[config.mk]
export PLATFORM = ihp-sg13g2
export DESIGN_NAME = gray_video_pattern_gen
export DESIGN_NICKNAME = d
export VERILOG_FILES = /design/src/rtl/gray_video_pattern_gen_pkg.sv /design/src/rtl/gray_video_pattern_gen_timing.sv /design/src/rtl/gray_video_pattern_gen.sv
export SDC_FILE = /design/constraint.sdc
export NUM_CORES = 1
export LEC_CHECK = 0
export BUFFER_PORTS_ARGS = -buffer_cell sg13g2_buf_4
export CELL_PAD_IN_SITES_DETAIL_PLACEMENT = 1
export CELL_PAD_IN_SITES_GLOBAL_PLACEMENT = 2
export CORE_ASPECT_RATIO = 0.8
export CORE_MARGIN = 35
export CORE_UTILIZATION = 29
export DETAILED_ROUTE_END_ITERATION = 10
export PLACE_DENSITY = 0.59
export SLEW_MARGIN = 15
export SYNTH_ARGS = -nofsm -noshare
export SYNTH_HDL_FRONTEND = slang
export SYNTH_SLANG_ARGS = --single-unit
[constraint.sdc]
create_clock -name clk -period 1.66 [get_ports clk]
set_clock_uncertainty 0.1 [all_clocks]
set_input_delay 0.083 -clock clk [delete_from_list [all_inputs] [get_ports clk]]
set_output_delay 0.083 -clock clk [all_outputs]
set_load 0.05 [all_outputs]
[src/rtl/gray_video_pattern_gen_pkg.sv]
// Shared video definitions for the gray pattern source:
// FSM states, pattern codes and default 640x480 timing.
package gray_video_pattern_gen_pkg;

  typedef enum logic [2:0] {
    ST_IDLE,
    ST_VSYNC,
    ST_VBACK,
    ST_ACTIVE,
    ST_VFRONT
  } vstate_e;

  localparam logic [1:0] PAT_HRAMP = 2'd0;
  localparam logic [1:0] PAT_VRAMP = 2'd1;
  localparam logic [1:0] PAT_CHECK = 2'd2;
  localparam logic [1:0] PAT_FCNT  = 2'd3;

  localparam logic [10:0] DEF_HDISP  = 11'd640;
  localparam logic [10:0] DEF_VDISP  = 11'd480;
  localparam logic [10:0] DEF_HBLANK = 11'd160;
  localparam logic [10:0] DEF_VSYNC  = 11'd2;
  localparam logic [10:0] DEF_VBACK  = 11'd33;
  localparam logic [10:0] DEF_VFRONT = 11'd10;

endpackage

[src/rtl/gray_video_pattern_gen_timing.sv]
// video_timing_counter: h/v counters and frame FSM.
// Ports: clk, rst, i_enable in; o_state, o_x, o_y, o_last_pixel out.
module video_timing_counter
  import gray_video_pattern_gen_pkg::*;
#(
  parameter logic [10:0] IMG_HDISP = DEF_HDISP,
  parameter logic [10:0] IMG_VDISP = DEF_VDISP,
  parameter logic [10:0] H_BLANK   = DEF_HBLANK,
  parameter logic [10:0] V_SYNC    = DEF_VSYNC,
  parameter logic [10:0] V_BACK    = DEF_VBACK,
  parameter logic [10:0] V_FRONT   = DEF_VFRONT
) (
  input  logic        clk,
  input  logic        rst,
  input  logic        i_enable,
  output vstate_e     o_state,
  output logic [10:0] o_x,
  output logic [7:0]  o_y,
  output logic        o_last_pixel
);

  localparam logic [10:0] HTOTAL = IMG_HDISP + H_BLANK;

  vstate_e     r_state;
  vstate_e     w_next;
  logic [10:0] r_h_cnt;
  logic [10:0] r_v_cnt;
  logic [10:0] w_last_v;
  logic        w_h_wrap;
  logic        w_line_end;

  // last line index of the current state
  always_comb begin
    w_last_v = '0;
    unique case (r_state)
      ST_VSYNC:  w_last_v = V_SYNC - 11'd1;
      ST_VBACK:  w_last_v = V_BACK - 11'd1;
      ST_ACTIVE: w_last_v = IMG_VDISP - 11'd1;
      ST_VFRONT: w_last_v = V_FRONT - 11'd1;
      default:   w_last_v = '0;
    endcase
  end

  assign w_h_wrap   = (r_h_cnt == HTOTAL - 11'd1);
  assign w_line_end = w_h_wrap && (r_v_cnt == w_last_v);

  always_comb begin
    w_next = r_state;
    unique case (r_state)
      ST_IDLE:   if (i_enable)   w_next = ST_VSYNC;
      ST_VSYNC:  if (w_line_end) w_next = ST_VBACK;
      ST_VBACK:  if (w_line_end) w_next = ST_ACTIVE;
      ST_ACTIVE: if (w_line_end) w_next = ST_VFRONT;
      ST_VFRONT:
        if (w_line_end)
          w_next = i_enable ? ST_VSYNC : ST_IDLE;
      default:   w_next = ST_IDLE;
    endcase
  end

  always_ff @(posedge clk or posedge rst) begin
    if (rst) r_state <= ST_IDLE;
    else     r_state <= w_next;
  end

  always_ff @(posedge clk or posedge rst) begin
    if (rst) begin
      r_h_cnt <= '0;
      r_v_cnt <= '0;
    end else if (r_state == ST_IDLE) begin
      r_h_cnt <= '0;
      r_v_cnt <= '0;
    end else begin
      r_h_cnt <= w_h_wrap ? '0 : r_h_cnt + 11'd1;
      if (w_h_wrap)
        r_v_cnt <= w_line_end ? '0 : r_v_cnt + 11'd1;
    end
  end

  assign o_state      = r_state;
  assign o_x          = r_h_cnt;
  assign o_y          = r_v_cnt[7:0];
  assign o_last_pixel = (r_state == ST_VFRONT) && w_line_end;

endmodule

[src/rtl/gray_video_pattern_gen.sv]
// Gray test-pattern video source with vsync/href framing.
// Ports: clk, rst, enable, pattern_sel in; post_frame_*, Gray, frame_done, busy out.
module gray_video_pattern_gen
  import gray_video_pattern_gen_pkg::*;
#(
  parameter logic [10:0] IMG_HDISP = DEF_HDISP,
  parameter logic [10:0] IMG_VDISP = DEF_VDISP,
  parameter logic [10:0] H_BLANK   = DEF_HBLANK,
  parameter logic [10:0] V_SYNC    = DEF_VSYNC,
  parameter logic [10:0] V_BACK    = DEF_VBACK,
  parameter logic [10:0] V_FRONT   = DEF_VFRONT
) (
  input  logic       clk,
  input  logic       rst,
  input  logic       enable,
  input  logic [1:0] pattern_sel,
  output logic       post_frame_vsync,
  output logic       post_frame_href,
  output logic [7:0] post_img_Gray,
  output logic       frame_done,
  output logic       busy
);

  vstate_e     w_state;
  logic [10:0] w_x;
  logic [7:0]  w_y;
  logic        w_last;
  logic        w_href;
  logic        w_start;
  logic [7:0]  w_gray;
  logic [1:0]  r_pat;
  logic [7:0]  r_fcnt;

  video_timing_counter #(
    .IMG_HDISP (IMG_HDISP),
    .IMG_VDISP (IMG_VDISP),
    .H_BLANK   (H_BLANK),
    .V_SYNC    (V_SYNC),
    .V_BACK    (V_BACK),
    .V_FRONT   (V_FRONT)
  ) u_timing (
    .clk          (clk),
    .rst          (rst),
    .i_enable     (enable),
    .o_state      (w_state),
    .o_x          (w_x),
    .o_y          (w_y),
    .o_last_pixel (w_last)
  );

  assign w_href = (w_state == ST_ACTIVE) && (w_x < IMG_HDISP);

  // same edge on which the counters enter VSYNC
  assign w_start = enable && ((w_state == ST_IDLE) || w_last);

  always_comb begin
    w_gray = 8'h00;
    if (w_href) begin
      unique case (r_pat)
        PAT_HRAMP: w_gray = w_x[7:0];
        PAT_VRAMP: w_gray = w_y;
        PAT_CHECK: w_gray = (w_x[3] ^ w_y[3]) ? 8'hFF : 8'h00;
        PAT_FCNT:  w_gray = r_fcnt;
      endcase
    end
  end

  always_ff @(posedge clk or posedge rst) begin
    if (rst) begin
      r_pat            <= PAT_HRAMP;
      r_fcnt           <= '0;
      post_frame_vsync <= 1'b0;
      post_frame_href  <= 1'b0;
      post_img_Gray    <= '0;
      frame_done       <= 1'b0;
      busy             <= 1'b0;
    end else begin
      if (w_start) r_pat  <= pattern_sel;
      if (w_last)  r_fcnt <= r_fcnt + 8'd1;
      post_frame_vsync <= (w_state == ST_VSYNC);
      post_frame_href  <= w_href;
      post_img_Gray    <= w_gray;
      frame_done       <= w_last;
      busy             <= (w_state != ST_IDLE);
    end
  end

endmodule

## After elaboration in Yosys (flattened, before gate mapping)

Cells that the tools add are included.

- Bitwise logic cells: 1
- $add $sub $neg: 3
- Eq/ne operators: 14
- Magnitude comparators: 1
- Reductions and logical operators: 10
- Mux-type cells: 16

Operator list:

| cell | count |
|---|---|
| 11-bit two-way mux | 5 |
| 9-bit one-hot mux with 4 select lines | 1 |
| 8-bit one-hot mux with 4 select lines | 1 |
| 11-bit by 1-bit adder with 11-bit output (second input constant) | 2 |
| 8-bit two-way mux | 2 |
| 3-bit two-way mux | 5 |
| 3-bit one-hot mux with 5 select lines | 1 |
| 11-bit by 10-bit == test with 1-bit output (second input constant) | 1 |
| 11-bit by 9-bit == test with 1-bit output | 1 |
| 11-bit by 10-bit less-than comparator with 1-bit output (second input constant) | 1 |
| 8-bit by 1-bit adder with 8-bit output (second input constant) | 1 |
| 2-bit by 1-bit inequality test with 1-bit output (second input constant) | 4 |
| 3-bit by 2-bit == test with 1-bit output (second input constant) | 2 |
| 5-bit AND reduction | 1 |
| 2-bit == test (second input constant) | 2 |
| 1-bit logical AND | 4 |
| 3-bit by 1-bit == test with 1-bit output (second input constant) | 1 |
| 3-bit == test (second input constant) | 1 |
| 3-bit zero test | 1 |
| 3-bit nonzero test | 1 |
| 2-bit by 1-bit == test with 1-bit output (second input constant) | 1 |
| 2-bit zero test | 1 |
| 2-bit inequality test (second input constant) | 1 |
| 2-bit nonzero test | 1 |
| 3 further kinds | 3 |

- Logic and storage cells: 55
- Register bits after elaboration: 47
- Input port bits: 5
- Output and inout bits: 12

## Depth between registers and ports, before layout

Gate-level depths: netlist of the first run.

- Word-level depth: 7
- Depth in mapped cells: 9
- Gate-level depth less buffers: 6

## Hierarchy

A second synthesis of the first run with hierarchy kept.

- Cells, all modules: 239
- Area, all modules: 4,283.5 sq um

Modules (own cells, without submodules):

| module | area an instance (sq um) | seq. area each (sq um) | cells each | instances |
|---|---|---|---|---|
| video_timing_counter | 2,476.7 | 1,224.7 | 151 | 1 |
| gray_video_pattern_gen | 1,806.9 | 1,077.8 | 88 | 1 |

## Worst setup path after synthesis of the first run

OpenSTA, ideal clock, no wires.

- Kind: register -> register
- From: register u_timing.r_h_cnt[3] (netlist: u_timing.o_x[3])
- To: register r_fcnt[7]
- Library setup time: 0.125 ns
- Arrival: 1.239 ns
- Cell stages (with the launch flop): 8
- Slack: 0.196 ns
- Clock period less this slack: 1.464 ns
- Data required time: 1.435 ns
- Cells stage by stage: dfrbpq_1 > nand4_1 > or2_1 > nor4_2 > nand4_1 > buf_4 > nor4_1 > xor2_1

- Longest elaborated chain between the ends: 3

Ends and longest elaborated chain:

| item | RTL line | source |
|---|---|---|
| from (decl) | gray_video_pattern_gen_timing.sv:26 | `logic [10:0] r_h_cnt;` |
| from (signal assigned) | gray_video_pattern_gen_timing.sv:74 | `r_h_cnt <= w_h_wrap ? '0 : r_h_cnt + 11'd1;` |
| 11-bit by 10-bit == test with 1-bit output | gray_video_pattern_gen_timing.sv:44 | `assign w_h_wrap = (r_h_cnt == HTOTAL - 11'd1);` |
| 1-bit logical AND | gray_video_pattern_gen_timing.sv:45 | `assign w_line_end = w_h_wrap && (r_v_cnt == w_last_v);` |
| 1-bit logical AND | gray_video_pattern_gen_timing.sv:83 | `assign o_last_pixel = (r_state == ST_VFRONT) && w_line_end;` |
| to (signal assigned) | gray_video_pattern_gen.sv:79 | `if (w_last) r_fcnt <= r_fcnt + 8'd1;` |
| to (decl) | gray_video_pattern_gen.sv:32 | `logic [7:0] r_fcnt;` |

Every way passes these cells.
A chain may end at the register's enable or synchronous reset.

## Worst setup path after layout of the first run

- From: register u_timing.r_h_cnt[6] (netlist: u_timing.o_x[6])
- To: register r_fcnt[7]

Same word-level chain as after synthesis.

==> flow_summary_export.csv, run 1 <==
group,metric,value,unit
run_status,status,"finished clean",
final_layout,antenna_cells,0,
synth,synth_cell_type_count,32,
critical_path,max_stage_delay,0.19,ns
pwr,vdd_ir_drop_max,0.00279,V
synth,synth_compound_area_share,6.86,%
floorplanning,core_area,0.0145,mm2
global_routing,antenna_found_initial,0,
floorplanning,die_w,208,um
synth,syn_nets,260,
synth,muxShareOfSynthArea,3.76,%
critical_path,path_buf_inv,2,
floorplanning,io_pins,17,
sta,setup_violations,0,
final_layout,final_util,34.4,%
place,hpwl,7340,um
sta,tns,0,ns
sta,rsz0062_at_grt,"false",
sta,slew_viol_final,0,
clocking,cts_made_buffers,9,
clocking,insertion_delay,0.24,ns
synth,syn-mean-instance-area,17.2,um2
floorplanning,rows,28,
critical_path,criticalPathCategory,"register to register",
clocking,cts_tree,"built",
sta,slew_headroom,84.1,%
sta,fmax,0.645,GHz
critical_path,end_kind,"register",
critical_path,crit_top_cell,"nand4_1",
critical_path,cp_slowest_cell,"nand4_1",
clocking,cts_buffer_depth,2,
synth,synth.cell_area,0.00439,mm2
floorplanning,start_util,30.2,%
sta,fanout_violations,0,
synth,synth_cells,255,
place,dp_slack,0.0336,ns
pwr,power_per_cell_area,399,mW/mm2
floorplanning,well_tap_count,0,
critical_path,cp_max_fo,7,
floorplanning,dieArea,0.0374,mm2
drt,firstDrtPassIters,4,
critical_path,startpoint,"u_timing.o_x[6]",
synth,synth_xor_area_share,9.26,%
synth,ys_ff_latch,47,
sta,hold_viol,0,
final_layout,syn2layout_area_growth,13.9,%
global_routing,overflow,0,
sta,finalCriticalPeriod,1.55,ns
sta,worst_pin_slew,0.400,ns
floorplanning,dieHeight,180,um
sta,layout_setup_ws,0.109,ns
drt,routed_via_density,6.12,
global_routing,grt_max_degree,9,
clocking,path_clk_slew,0.05,ns
final_layout,nets,319,
global_routing,grt_pass1_wl,14600,um
critical_path,reg2reg_from,"u_timing.o_x[6]",
synth,yosysSeqAreaShare,52.5,%
critical_path,crit_family,"simple AND/OR/NAND/NOR gates",
drt,wl_per_cell,29.6,um
synth,ys.flop_type,"dfrbpq_1",
final_layout,final_common_cell,"dfrbpq_1",
drt,drtIter0Drc,52,
final_layout,final_layout_size_suffix_gt1_share,12.5,%
pwr,finalPower,1.99,mW
drt,dr_total_vias,1914,
critical_path,crit_chain,"nor2_1 -> nand4_1 -> buf_2 -> nor4_2 -> nand4_1 -> buf_4 -> nor4_1 -> xor2_1",
drt,drc_errors,0,
final_layout,mostFrequentLayoutCells,"47 x dfrbpq_1, 36 x buf_1, 31 x nor2_1",
clocking,cts-root-buf,"buf_4",
synth,yosys.area_share.simple,22.4,%
drt,postRouteAntennaNets,0,
place,gp_congestion,0.478,
pwr,leakagePower,589,nW
synth,synth_comb_area_leader,"simple AND/OR/NAND/NOR gates",
place,portBuffers,16,
synth,yosysWarningCount,1,
sta,finalCritPeriodShare,93.5,%
drt,wirelength,9260,um
clocking,cts.sinks,47,
hold_path,hold_class,"input pin to async pin",
run,max_cap_viol_count,0,
global_routing,first_global_vias,2147,
critical_path,arrival,1.56,ns
critical_path,required,1.67,ns
global_routing,track_usage,3.47,%
clocking,htree_num_levels,3,
critical_path,start_kind,"register",
==> layer usage <==
layer | wire length (um) | track usage (%) | vias to the layer above
Metal3 | 4750 | 6.47 | 4
Metal5 | 0 | 0 | -
Metal4 | 14 | 0 | 0
Metal2 | 4500 | 7.45 | 894
Metal1 | - | - | 1016
==> report_power, final <==
part           total, mW  switching (mW)  internal, mW
registers           1.50               0          1.50
clock network      0.460           0.258         0.201
logic             0.0290          0.0180        0.0110
total               1.99           0.276          1.72
==> path summary, 6_finish.rpt <==
check,cells past startpoint,slack [ns],end
setup reg to reg,8,0.11,r_fcnt[7]
hold reg to reg,1,0.19,r_fcnt[7]
max in group asynchronous,4,0.93,u_timing.o_x[5]
min in group clk,1,0.19,r_fcnt[7]
hold / removal,2,0.13,r_fcnt[1]
setup / recovery,8,0.11,r_fcnt[7]
==> cell families (layout without fill, tap and decap cells) <==
| logic type | Yosys count | in the layout |
|---|---|---|
| compound gates | 32 | 32 |
| xor+xnor | 28 | 28 |
| buf+inv | 31 | 89 |
| flops | 47 | 47 |
| mux | 9 | 9 |
| simple gates | 108 | 108 |
==> state kept, by name (all words and copies together) (netlist names) <==
register	count
post_frame_href	1
post_img_Gray	8
u_timing.o_state	3
u_timing.o_x	11
busy	1
post_frame_vsync	1
frame_done	1
r_fcnt	8
u_timing.r_v_cnt	11
r_pat	2
==> cell usage after synthesis, types with 2 or more instances <==
cell type	number	area share, %
a21oi_1	20	4.1
a22oi_1	3	0.74
and2_1	3	0.62
and4_1	2	0.66
buf_1	7	1.2
buf_4	3	0.99
dfrbpq_1	47	52
inv_1	19	2.4
mux2_1	8	3.3
nand2_1	18	3.0
nand2b_1	2	0.41
nand3_1	16	3.3
nand4_1	10	2.5
nor2_1	31	5.1
nor3_1	10	2.1
nor3_2	3	1.1
nor4_1	4	0.99
o21ai_1	8	1.7
or2_1	2	0.41
xnor2_1	17	5.6
xor2_1	11	3.6
==> metrics by stage <==
stage | instances | cell area, um2 | hold slack (ns)
floorplan | 255 | 4390 | 0.112
global placement | 299 | 4800 | 0.180
detailed placement | 299 | 4800 | 0.174
CTS | 312 | 4980 | 0.156
global route | 313 | 5000 | 0.149
finish | 313 | 5000 | 0.131
==> final cells by class <==
class,count,area (um2)
inverters,19,103
clock buffers,9,131
repair buffers,60,599
fillers,1040,9530
flip-flops and latches,47,2300
multi-input cells,177,1860
clock inverters,1,5.44
==> worst reg2reg max path, stage delays in order, from the launching register on <==
cell and delay, ns:
dfrbpq_1 0.18, nor2_1 0.11, nand4_1 0.13, buf_2 0.11
nor4_2 0.14, nand4_1 0.19, buf_4 0.15, nor4_1 0.19
xor2_1 0.13
==> timing repair <==
item	in CTS	in global routing
setup endpoints to repair	0	5
gates resized for setup	0	2
hold endpoints to repair	3	0
setup buffers	0	1
hold buffers	3	0
Power figures use the tool's default switching activity.
==> run 2: changes to the inputs <==
Settings changed: CORE_ASPECT_RATIO 0.8 to not set.
==> run 2 against run 1 <==
Clock power shrank 3%. Sequential share of layout area shrank 0.25 points. Sequential cell count did not move. Critical endpoint is now r_fcnt[6]. Highest routed layer unchanged. Fmax fell by 1.1%. Non-clock buffer count increased by 1. Wire length shrank 4.2%. Combinational power rose by 3%.
==> flow_summary_export.csv, run 2 (synthesis gave the netlist of run 1 again) <==
group,metric,value,unit
run_status,status,"finished clean",
global_routing,antenna_found_initial,0,
sta,fmax,0.638,GHz
drt,wl_per_cell,28.3,um
drt,drc_errors,0,
floorplanning,well_tap_count,0,
floorplanning,rows,31,
clocking,cts_made_buffers,9,
clocking,cts-root-buf,"buf_4",
global_routing,grt_pass1_wl,13800,um
pwr,finalPower,1.98,mW
sta,hold_viol,0,
final_layout,nets,320,
global_routing,overflow,0,
drt,postRouteAntennaNets,0,
final_layout,final_common_cell,"dfrbpq_1",
sta,slew_viol_final,0,
final_layout,final_util,34.9,%
global_routing,track_usage,3.34,%
clocking,path_clk_slew,0.05,ns
drt,drtIter0Drc,73,
global_routing,grt_max_degree,9,
critical_path,start_kind,"register",
place,hpwl,6760,um
final_layout,syn2layout_area_growth,14.6,%
floorplanning,io_pins,17,
drt,dr_total_vias,1940,
clocking,htree_num_levels,3,
clocking,cts.sinks,47,
final_layout,final_layout_size_suffix_gt1_share,13.4,%
sta,fanout_violations,0,
clocking,cts_tree,"built",
pwr,leakagePower,577,nW
critical_path,required,1.67,ns
final_layout,num-fill-cells,1026,
floorplanning,core_area,0.0144,mm2
floorplanning,dieArea,0.0373,mm2
pwr,vdd_ir_drop_max,0.00455,V
final_layout,mostFrequentLayoutCells,"47 x dfrbpq_1, 35 x buf_1, 31 x nor2_1",
pwr,power_per_cell_area,394,mW/mm2
drt,routed_via_density,6.18,
critical_path,cp_max_fo,6,
sta,layout_setup_ws,0.0921,ns
critical_path,arrival,1.58,ns
clocking,cts_buffer_depth,2,
run,max_cap_viol_count,0,
drt,wirelength,8870,um
final_layout,antenna_cells,0,
hold_path,hold_class,"register to register",
clocking,insertion_delay,0.24,ns
critical_path,end_kind,"register",
sta,setup_violations,0,
place,gp_congestion,0.490,
global_routing,first_global_vias,2064,
floorplanning,dieHeight,193,um
critical_path,criticalPathCategory,"register to register",
sta,tns,0,ns
drt,firstDrtPassIters,4,
floorplanning,start_util,30.5,%
place,dp_slack,0.0587,ns
sta,finalCritPeriodShare,94.5,%
place,portBuffers,16,
sta,finalCriticalPeriod,1.57,ns
sta,worst_pin_slew,0.367,ns
sta,slew_headroom,85.4,%
floorplanning,die_w,193,um
==> run 2: cell type report <==
class / instances / area (um2) / area share (%)
flip-flops and latches: 47 / 2300 / 45.8
multi-input cells: 177 / 1870 / 37.2
repair buffers: 61 / 615 / 12.2
clock buffers: 9 / 131 / 2.60
inverters: 19 / 103 / 2.06
clock inverters: 1 / 5.44 / 0.108
==> run 2: path summary, 6_finish.rpt <==
path	startpoint	to	slack, ns	cells after the start
max in group asynchronous	rst	r_pat[0]	0.92	4
min in group asynchronous	rst	u_timing.o_x[0]	0.19	2
worst min-delay path	r_fcnt[7]	r_fcnt[7]	0.18	1
worst max register to register	u_timing.o_x[2]	r_fcnt[6]	0.09	8
worst max-delay path	u_timing.o_x[2]	r_fcnt[6]	0.09	8
worst min register to register	r_fcnt[7]	r_fcnt[7]	0.18	1
==> run 2: report_power, final <==
part	switching, mW	internal, mW
combinational	0.0178	0.0120
clock	0.244	0.201
sequential	0	1.51
==> run 2: worst max-delay path, stage by stage, from the launching register on <==
cell      delay (ns)
dfrbpq_1        0.19
nand4_1         0.12
buf_2           0.11
or2_1           0.13
nor4_2          0.14
nand4_1         0.18
buf_4           0.13
nor4_1          0.20
xor2_1          0.14
==> run 2: routing by layer <==
| layer | vias up | global-route usage, % | wire (um) |
|---|---|---|---|
| Metal2 | 903 | 8.15 | 4820 |
| Metal1 | 1025 | - | - |
| Metal3 | 12 | 5.49 | 4010 |
| Metal4 | 0 | 0 | 50 |
| Metal5 | - | 0 | 0 |
==> run 2: stage by stage <==
| stage | hold slack [ns] | cell area (um2) | instances |
|---|---|---|---|
| floorplan | 0.112 | 4390 | 255 |
| global placement | 0.175 | 4800 | 298 |
| detailed placement | 0.174 | 4800 | 298 |
| CTS | 0.183 | 4980 | 311 |
| global route | 0.201 | 5030 | 314 |
| finish | 0.178 | 5030 | 314 |
==> run 2: repair_timing <==
action	in CTS	in global routing
setup endpoints to repair	1	11
pin swaps	1	2
endpoints found under the hold margin	3	0
resized for setup	0	5
hold buffers	3	0
setup buffers	0	3
==> run 3: changes to the inputs <==
Settings changed: CORE_ASPECT_RATIO set to 0.5.
==> run 3 against run 2 <==
Die area is 2.8% higher. Sequential share of layout area fell by 0.30 points. Global-route usage fell by 0.22 points. Cell count down 0.96%. Sequential power barely moved. Largest cell class unchanged. Largest power group unchanged. Highest routed layer unchanged.
==> flow_summary_export.csv, run 3 (synthesis gave the netlist of run 1 again) <==
group,metric,value,unit
global_routing,antenna_found_initial,0,
hold_path,worstHoldStart,"enable",
sta,tns,0,ns
drt,wirelength,8680,um
critical_path,start_kind,"register",
floorplanning,well_tap_count,0,
floorplanning,die_w,244,um
pwr,leakagePower,582,nW
sta,slew_headroom,85.0,%
sta,fmax,0.645,GHz
sta,fanout_violations,0,
final_layout,syn2layout_area_growth,15.3,%
floorplanning,start_util,30.4,%
global_routing,grt_pass1_wl,13300,um
drt,drc_errors,0,
drt,drtIter0Drc,76,
clocking,cts_tree,"built",
global_routing,first_global_vias,2053,
final_layout,final_layout_size_suffix_gt1_share,12.2,%
sta,finalCriticalPeriod,1.55,ns
sta,worst_pin_slew,0.376,ns
hold_path,holdPathStages,3,
sta,layout_setup_ws,0.110,ns
final_layout,antenna_cells,0,
clocking,cts-root-buf,"buf_8",
critical_path,end_kind,"register",
place,dp_slack,0.0265,ns
sta,finalCritPeriodShare,93.4,%
drt,dr_total_vias,1870,
final_layout,mostFrequentLayoutCells,"47 x dfrbpq_1, 35 x buf_1, 31 x nor2_1",
floorplanning,io_pins,17,
global_routing,grt_max_degree,9,
place,gp_congestion,0.475,
floorplanning,core_area,0.0144,mm2
floorplanning,dieArea,0.0383,mm2
global_routing,track_usage,3.12,%
floorplanning,rows,22,
drt,routed_via_density,6.01,
sta,rsz0062_at_grt,"true",
critical_path,arrival,1.50,ns
clocking,path_clk_slew,0.03,ns
floorplanning,dieHeight,157,um
clocking,cts_buffer_depth,2,
critical_path,startpoint,"u_timing.o_x[1]",
place,hpwl,6870,um
critical_path,reg2reg_from,"u_timing.o_x[1]",
sta,hold_viol,0,
place,portBuffers,16,
pwr,power_per_cell_area,439,mW/mm2
critical_path,reg2reg_depth,8,
place,dp_cells,294,
drt,postRouteAntennaNets,0,
run,max_cap_viol_count,0,
pwr,finalPower,2.22,mW
drt,firstDrtPassIters,4,
drt,wl_metal2,4550,um
clocking,insertion_delay,0.18,ns
hold_path,hold_class,"input pin to register",
critical_path,cp_max_fo,8,
global_routing,overflow,0,
clocking,htree_num_levels,3,
final_layout,final_common_cell,"dfrbpq_1",
sta,slew_viol_final,0,
critical_path,criticalPathCategory,"register to register",
final_layout,final_cells,311,
pwr,vdd_ir_drop_max,0.00397,V
clocking,cts-resized-gates,0,
drt,route.metal3.wl,4110,um
sta,setup_violations,0,
drt,wl_metal4,23,um
critical_path,required,1.61,ns
final_layout,nets,317,
drt,wl_per_cell,27.9,um
clocking,cts_made_buffers,9,
clocking,cts.sinks,47,
run_status,status,"finished clean",
==> run 3: timing repair <==
| item | 4_1_cts | 5_1_grt |
|---|---|---|
| setup endpoints to repair | 0 | 12 |
| endpoints found under the hold margin | 2 | 0 |
| setup buffers | 0 | 5 |
| hold buffers | 2 | 0 |
==> run 3: cell type report <==
class / instances / area, um2
fill: 1024 / 9390
sequential: 47 / 2300
multi-input combinational: 177 / 1860
timing repair buffer: 58 / 581
clock buffer: 9 / 212
inverter: 19 / 103
clock inverter: 1 / 5.44
==> run 3: report_power, final <==
part | switching, mW | internal (mW) | total [mW]
clock network | 0.280 | 0.400 | 0.680
registers | 0 | 1.51 | 1.51
logic | 0.0171 | 0.0103 | 0.0274
total | 0.297 | 1.92 | 2.22
==> run 3: stage by stage <==
stage          cell area [um2]  hold slack (ns)  utilization [%]
5_1_grt                   5060           0.0197             35.0
4_1_cts                   5020          0.00427             34.7
2_1_floorplan             4390            0.112                -
6_report                  5060           0.0162             35.0
3_3_place_gp              4770            0.175             33.0
3_5_place_dp              4770            0.171             33.0
==> run 3: critical path, stage by stage (launching register included) <==
cell      delay (ns)
dfrbpq_1        0.22
nand4_1         0.18
or2_1           0.17
nor4_2          0.14
nand4_1         0.14
buf_4           0.12
buf_4           0.10
nor3_1          0.13
xor2_1          0.13
==> run 3: worst paths after layout <==
check                                            to  slack, ns
worst max-delay path                      r_fcnt[4]       0.11
worst min register to register            r_fcnt[7]       0.17
min in group asynchronous           u_timing.o_x[2]       0.14
worst max register to register            r_fcnt[4]       0.11
worst min-delay path            u_timing.o_state[0]       0.02
max in group asynchronous       u_timing.o_state[1]       0.96
==> run 3: routing by layer <==
layer	share of wire, %	GRT usage, %
Metal5	0	0
Metal4	0.27	0
Metal3	47	5.59
Metal2	52	7.05
